### src/rtl/pc_pkg.sv
// -----------------------------------------------------------------------------
// pc_pkg -- shared constants and types for the program counter slice.
//
// Holds the instruction/address widths, the polarity constants for the
// control inputs, the reset instruction address and the NOP used to flush
// the instruction register. The next-address source is a small enum so the
// selection made each cycle can be observed as a named value.
//
// Optional feature macro used by this slice: PC_MISALIGN_EN (see pc.sv).
// -----------------------------------------------------------------------------
package pc_pkg;

  localparam int INST_WIDTH      = 32;
  localparam int INST_ADDR_WIDTH = 32;

  localparam logic RST   = 1'b1;
  localparam logic UNRST = 1'b0;
  localparam logic JUMP  = 1'b1;
  localparam logic HOLD  = 1'b1;

  localparam logic [INST_ADDR_WIDTH-1:0] INI_INST_ADDR = 32'h0000_0000;
  // addi x0, x0, 0
  localparam logic [INST_WIDTH-1:0]      INST_NOP      = 32'h0000_0013;

  // Which source drives the next PC, in priority order.
  typedef enum logic [1:0] {
    SEL_RST  = 2'd0,
    SEL_JUMP = 2'd1,
    SEL_HOLD = 2'd2,
    SEL_INC  = 2'd3
  } pc_sel_e;

endpackage

### src/rtl/pc_next_sel.sv
// -----------------------------------------------------------------------------
// pc_next_sel -- combinational next-address selection for the PC.
//
// Priority: rst > jump > hold > sequential +4 (wraps modulo 2^32).
// With PC_MISALIGN_EN defined, a jump target has bits [1:0] cleared;
// otherwise the target is loaded verbatim.
//
// Ports:
//   rst        in   1   reset request (RST)
//   jump       in   1   load jump_addr (JUMP)
//   hold       in   1   keep current PC (HOLD)
//   jump_addr  in   32  jump target
//   pc_cur     in   32  current PC
//   pc_next    out  32  PC value for the next edge
//   sel        out  2   source chosen (pc_sel_e), for observation
// -----------------------------------------------------------------------------
module pc_next_sel
  import pc_pkg::*;
(
  input  logic                       rst,
  input  logic                       jump,
  input  logic                       hold,
  input  logic [INST_ADDR_WIDTH-1:0] jump_addr,
  input  logic [INST_ADDR_WIDTH-1:0] pc_cur,
  output logic [INST_ADDR_WIDTH-1:0] pc_next,
  output pc_sel_e                    sel
);

  logic [INST_ADDR_WIDTH-1:0] jump_target;

`ifdef PC_MISALIGN_EN
  assign jump_target = {jump_addr[INST_ADDR_WIDTH-1:2], 2'b00};
`else
  assign jump_target = jump_addr;
`endif

  // rst is tested first so jump/hold are never looked at while resetting.
  always_comb begin
    sel = SEL_INC;
    if (rst == RST)        sel = SEL_RST;
    else if (jump == JUMP) sel = SEL_JUMP;
    else if (hold == HOLD) sel = SEL_HOLD;
  end

  always_comb begin
    pc_next = pc_cur + 32'd4;
    case (sel)
      SEL_RST:  pc_next = INI_INST_ADDR;
      SEL_JUMP: pc_next = jump_target;
      SEL_HOLD: pc_next = pc_cur;
      default:  pc_next = pc_cur + 32'd4;
    endcase
  end

endmodule

### src/rtl/pc.sv
// -----------------------------------------------------------------------------
// pc -- program counter and instruction register of the fetch stage.
//
// All outputs are registered; nothing passes combinationally from an input
// to an output. inst_o lags inst by one cycle. A jump flushes the fetched
// instruction by loading a NOP into inst_o.
//
// Build option: define PC_MISALIGN_EN to add misalign_o, which pulses for
// one cycle after a jump whose target has bits [1:0] != 0 (the loaded PC has
// those bits cleared).
//
// Ports:
//   clk         in   1   rising-edge clock
//   rst         in   1   synchronous reset, active high
//   inst        in   32  instruction fetched at pc_o
//   jump        in   1   load jump_addr into PC
//   jump_addr   in   32  jump target
//   hold        in   1   freeze PC and instruction register
//   pc_o        out  32  current instruction address
//   inst_o      out  32  instruction passed to decode
//   misalign_o  out  1   misaligned-jump pulse (PC_MISALIGN_EN only)
// -----------------------------------------------------------------------------
module pc
  import pc_pkg::*;
(
  input  logic                       clk,
  input  logic                       rst,
  input  logic [INST_WIDTH-1:0]      inst,
  input  logic                       jump,
  input  logic [INST_ADDR_WIDTH-1:0] jump_addr,
  input  logic                       hold,
`ifdef PC_MISALIGN_EN
  output logic                       misalign_o,
`endif
  output logic [INST_ADDR_WIDTH-1:0] pc_o,
  output logic [INST_WIDTH-1:0]      inst_o
);

  logic [INST_ADDR_WIDTH-1:0] pc_next;
  pc_sel_e                    sel;

  pc_next_sel u_next_sel (
    .rst       (rst),
    .jump      (jump),
    .hold      (hold),
    .jump_addr (jump_addr),
    .pc_cur    (pc_o),
    .pc_next   (pc_next),
    .sel       (sel)
  );

  always_ff @(posedge clk) begin
    pc_o <= pc_next;
  end

  // The instruction register follows the same source selection as the PC:
  // reset and jump load a NOP, hold keeps the value, otherwise capture inst.
  always_ff @(posedge clk) begin
    case (sel)
      SEL_RST:  inst_o <= INST_NOP;
      SEL_JUMP: inst_o <= INST_NOP;
      SEL_HOLD: inst_o <= inst_o;
      default:  inst_o <= inst;
    endcase
  end

`ifdef PC_MISALIGN_EN
  // Set only on the edge that takes a misaligned jump, so it lasts one cycle.
  always_ff @(posedge clk) begin
    misalign_o <= (sel == SEL_JUMP) && (jump_addr[1:0] != 2'b00);
  end
`endif

endmodule

### config.mk
export PLATFORM = asap7
export DESIGN_NAME = pc
export DESIGN_NICKNAME = d
export VERILOG_FILES = /design/src/rtl/pc_pkg.sv /design/src/rtl/pc_next_sel.sv /design/src/rtl/pc.sv
export SDC_FILE = /design/constraint.sdc
export NUM_CORES = 1
export LEC_CHECK = 0
export BUFFER_PORTS_ARGS = -buffer_cell BUFx4_ASAP7_75t_R
export CAP_MARGIN = 20
export CORE_ASPECT_RATIO = 1.1
export CORE_UTILIZATION = 35
export CORNER = TC
export CTS_CLUSTER_DIAMETER = 30
export DETAILED_ROUTE_END_ITERATION = 8
export SYNTH_ARGS = -nofsm -noshare
export SYNTH_HDL_FRONTEND = slang
export SYNTH_SLANG_ARGS = --single-unit
### constraint.sdc
# times in ps, capacitances in fF
create_clock -name clk -period 370 [get_ports clk]
set_input_delay 18.5 -clock clk [delete_from_list [all_inputs] [get_ports clk]]
set_output_delay 18.5 -clock clk [all_outputs]
set_load 1 [all_outputs]
# Word level (Yosys, flattened, before mapping)
# Index checks and enable logic that the tools add are counted.
word_totals:
  register_bits: 64
  in_bits: 68
op_classes:
  n_addsub: 1
  n_eq_ne: 2
  n_mux: 5
  n_reduce_logical: 2
op_table:
  columns: ["operator", "n"]
  rows:
  - ["32-bit one-hot mux with 3 select lines", 1]
  - ["32-bit one-hot mux with 2 select lines", 1]
  - ["32-bit by 3-bit adder with 32-bit output (second input constant)", 1]
  - ["2-bit two-way mux", 2]
  - ["2-bit by 1-bit equality test with 1-bit output (second input constant)", 1]
  - ["2-bit equality test (second input constant)", 1]
  - ["2-bit zero test", 1]
  - ["2-bit OR reduction", 1]
  - ["1-bit two-way mux", 1]

# Longest topological paths before layout
depth:
  depth_word: 6
  ltp_mapped: 7

# By module
# A second synthesis with hierarchy kept.
unflattened:
  hier_cells: 407
  area_unflattened_um2: 50.811
modules_own_cells:
  columns: ["module", "n_inst", "cells_each", "area_per_inst_um2", "seq_area_each_um2"]
  rows:
  - ["pc", 1, 205, 29.627, 18.662]
  - ["pc_next_sel", 1, 202, 21.185, 0.000]

# Worst setup path after synthesis
# Ideal clock, no wire load.
synth_timing:
  kind: "reg2reg"
  from: "register pc_o[6]"
  to: "register pc_o[21]"
  setup_time_ps: 20.3
  arrival_ps: 293.1
  setup_slack_ps: 56.6
  path_stages_with_launch: 7
  n_path_buf: 1
  path_cell_list: "DFFHQNx1 -> OR5x2 -> OR4x2 -> BUFx6f -> OR4x1 -> OA211x2 -> NOR2x2"
synth_via:
  elab_chain_len: 2
synth_lines:
  columns: ["element", "line_no", "rtl"]
  rows:
  - ["from (decl)", "pc.sv:35", "output logic [INST_ADDR_WIDTH-1:0] pc_o,"]
  - ["from (signal assigned)", "pc.sv:53", "pc_o <= pc_next;"]
  - ["32-bit by 3-bit adder with 32-bit output", null, null]
  - ["32-bit one-hot mux with 3 select lines", "pc_next_sel.sv:47", "case (sel)"]
# No other way between the ends.
# A chain may end at the register's enable or synchronous reset.

# Final worst setup path
layout_timing:
  from: "register pc_o[6]"
  to: "register pc_o[26]"
# Same word-level chain as after synthesis.

==> flow_metrics.env <==
export IMPL_ys_seq_area_share_pct=38.9
export IMPL_h_tree_depth=3
export IMPL_dp_hpwl_um=922
export IMPL_path_class="register to register"
export IMPL_vias=4148
export IMPL_avgRoutedWirePerCell_um=1.97
export IMPL_status="finished clean"
export IMPL_grt_pass1_wl_um=1970
export IMPL_crit_path_start="pc_o[6]"
export IMPL_ys_types=30
export IMPL_layout_commonest_cell="BUFx4"
export IMPL_grt_pass1_vias=3906
export IMPL_worstMarginPinSlew_ps=110
export IMPL_startpoint_type="register"
export IMPL_wl_m3_um=551
export IMPL_tritoncts="done"
export IMPL_start_util_pct=35.5
export IMPL_async_flop_share_pct=0
export IMPL_fp_dieW_um=13.2
export IMPL_register_area_um2=18.7
export IMPL_num_fill_cells=701
export IMPL_hold_viol=0
export IMPL_io_buffers=131
export IMPL_clockBufferDepth=2
export IMPL_cts_root_buf="BUFx4"
export IMPL_synthTopCellsByArea="DFFHQNx1 39%, OA211x2 9.5%, OR2x2 7.5%"
export IMPL_die_h_um=14.3
export IMPL_syn_inst=391
export IMPL_syn_nets=459
export IMPL_grt_ovfl_total=0
export IMPL_wl_m2_um=531
export IMPL_syn_avg_cell_area_um2=0.123
export IMPL_drive_above_1_share_pct=53.3
export IMPL_hold_class="primary input to register"
export IMPL_fin_crit_ps=329
export IMPL_hold_start="jump_addr[13]"
export IMPL_yosys_warnings=1
export IMPL_final_cell_mix="140 x BUFx4, 71 x INVx1, 64 x DFFHQNx1"
export IMPL_clk_transition_reported_paths_ps=20
export IMPL_drt_wl_total_um=1250
export IMPL_r2r_start="pc_o[6]"
export IMPL_slew_violations=0
export IMPL_finClkSkew_ps=3.83
export IMPL_syn_to_final_growth_pct=37.7
export IMPL_synth_top_area_share_pct=38.9
export IMPL_ys_flop_type="DFFHQNx1"
export IMPL_finalCritPeriodShare_pct=89.0
export IMPL_cts_buffers=9
export IMPL_ant_nets=0
export IMPL_powerDensity_mw_per_mm2=6700
export IMPL_cts_setup_buffers=0
export IMPL_tns_ps=0
export IMPL_finalSetupViolCount=0
export IMPL_endpoint_kind="register"
export IMPL_fmax_mhz=3040
export IMPL_place_area_um2=63.0
export IMPL_viasPerCell=6.52
export IMPL_critical_path_required_ps=428
export IMPL_drc_errors=0
export IMPL_core_um2=135
export IMPL_synth_largest_area_cell="DFFHQNx1"
export IMPL_p_leak_nw=63.2
export IMPL_antenna_cells=0
export IMPL_first_iter_violations=98
export IMPL_num_rows=45
export IMPL_nets=612
export IMPL_dieArea_um2=188
export IMPL_syn_cell_area_um2=48.0
export IMPL_clk_latency_ps=62
export IMPL_dr_pass1_iters=4
export IMPL_synth_seq_cells=64
export IMPL_gp_congestion=0.516
export IMPL_multiInputGateArea_um2=24.5
export IMPL_clock_sinks=64
export IMPL_grt_total_usage_pct=8.14
export IMPL_rsz0062_at_grt="false"
export IMPL_cp_arrival_ps=388
export IMPL_io_pins=132
export IMPL_peakVddDrop_mv=3.05
export IMPL_wl_m4_um=106
export IMPL_grt_start_max_net_pins=30
export IMPL_path_max_fanout=14
export IMPL_fin_area_um2=66.1
export IMPL_cap_violations=0
export IMPL_max_slew_margin_rel_pct=65.6
## synthesized netlist by cell type (all sizes together) (5+ instances only)
| cell | count |
|---|---|
| OR3 | 19 |
| AO21 | 16 |
| AOI22 | 5 |
| AO32 | 10 |
| AO221 | 5 |
| OR4 | 17 |
| NOR2 | 9 |
| BUF | 23 |
| AND2 | 14 |
| OA21 | 6 |
| OAI21 | 6 |
| OA211 | 39 |
| XNOR2 | 6 |
| NAND2 | 19 |
| OR2 | 41 |
| INV | 71 |
| DFFHQN | 64 |
## sequential cells by signal (all words and copies together), names as in the netlist
signal / count
pc_o: 32
inst_o: 32
## worst max-delay path, stage by stage (launching register included)
cell,delay (ps)
DFFHQNx1,62
OR5x2,63
OR4x2,72
OR3x1,50
OR4x1,40
OA211x2,36
## per-stage QoR
| stage | total power [W] | hold slack [ps] | utilization (%) | std cells | setup slack, ps |
|---|---|---|---|---|---|
| after global routing | 0.000458 | 0.113 | 48.9 | 636 | 34.7 |
| after floorplan | 0.000280 | 25.8 | - | 391 | 56.6 |
| after global placement | 0.000323 | 50.7 | 46.6 | 598 | 48.0 |
| after CTS | 0.000445 | 0.0835 | 48.6 | 631 | 42.1 |
| final | 0.000443 | 3.71 | 48.9 | 636 | 40.7 |
| after detailed placement | 0.000323 | 50.4 | 46.6 | 598 | 45.6 |
## path summary, 6_finish.rpt
kind              slack (ps)        to  depth (start not counted)
setup / recovery          41  pc_o[26]                          5
hold / removal             4  pc_o[13]                          4
setup reg to reg          41  pc_o[26]                          5
hold reg to reg           60  pc_o[30]                          1
## metal layers
metal  up-vias  GRT usage [%]  part of all wire [%]
M5           2           3.87                   5.1
M2        2162           19.6                    42
M1        1640              -                     -
M7           -              0                     0
M4          69           2.50                   8.5
M3         275           14.3                    44
M6           0              0                     0
## repair_timing
action | CTS | global route
endpoints found under the hold margin | 18 | 5
hold buffers | 20 | 5
resized for setup | 0 | 0
## cell families after synthesis
| group | Yosys count | share of synthesized area, % |
|---|---|---|
| AND/OR/NAND/NOR | 129 | 24.8 |
| AO/OA/AOI/OAI | 98 | 24.2 |
| flip-flops | 64 | 38.9 |
| XOR/XNOR | 6 | 2.01 |
| buffers and inverters | 94 | 10.1 |
## power breakdown
part           switching, W  internal (W)
registers        0.00000814      0.000216
logic             0.0000368     0.0000586
clock network     0.0000689     0.0000549
## final cells by class
| class | count | area share, % |
|---|---|---|
| multi-input combinational | 233 | 37.0 |
| sequential | 64 | 28.2 |
| timing repair buffer | 165 | 24.2 |
| inverter | 71 | 4.70 |
| tap | 90 | 3.97 |
| clock buffer | 12 | 1.79 |
| clock inverter | 1 | 0.110 |
Note: power is estimated with default switching activity, not from simulation.
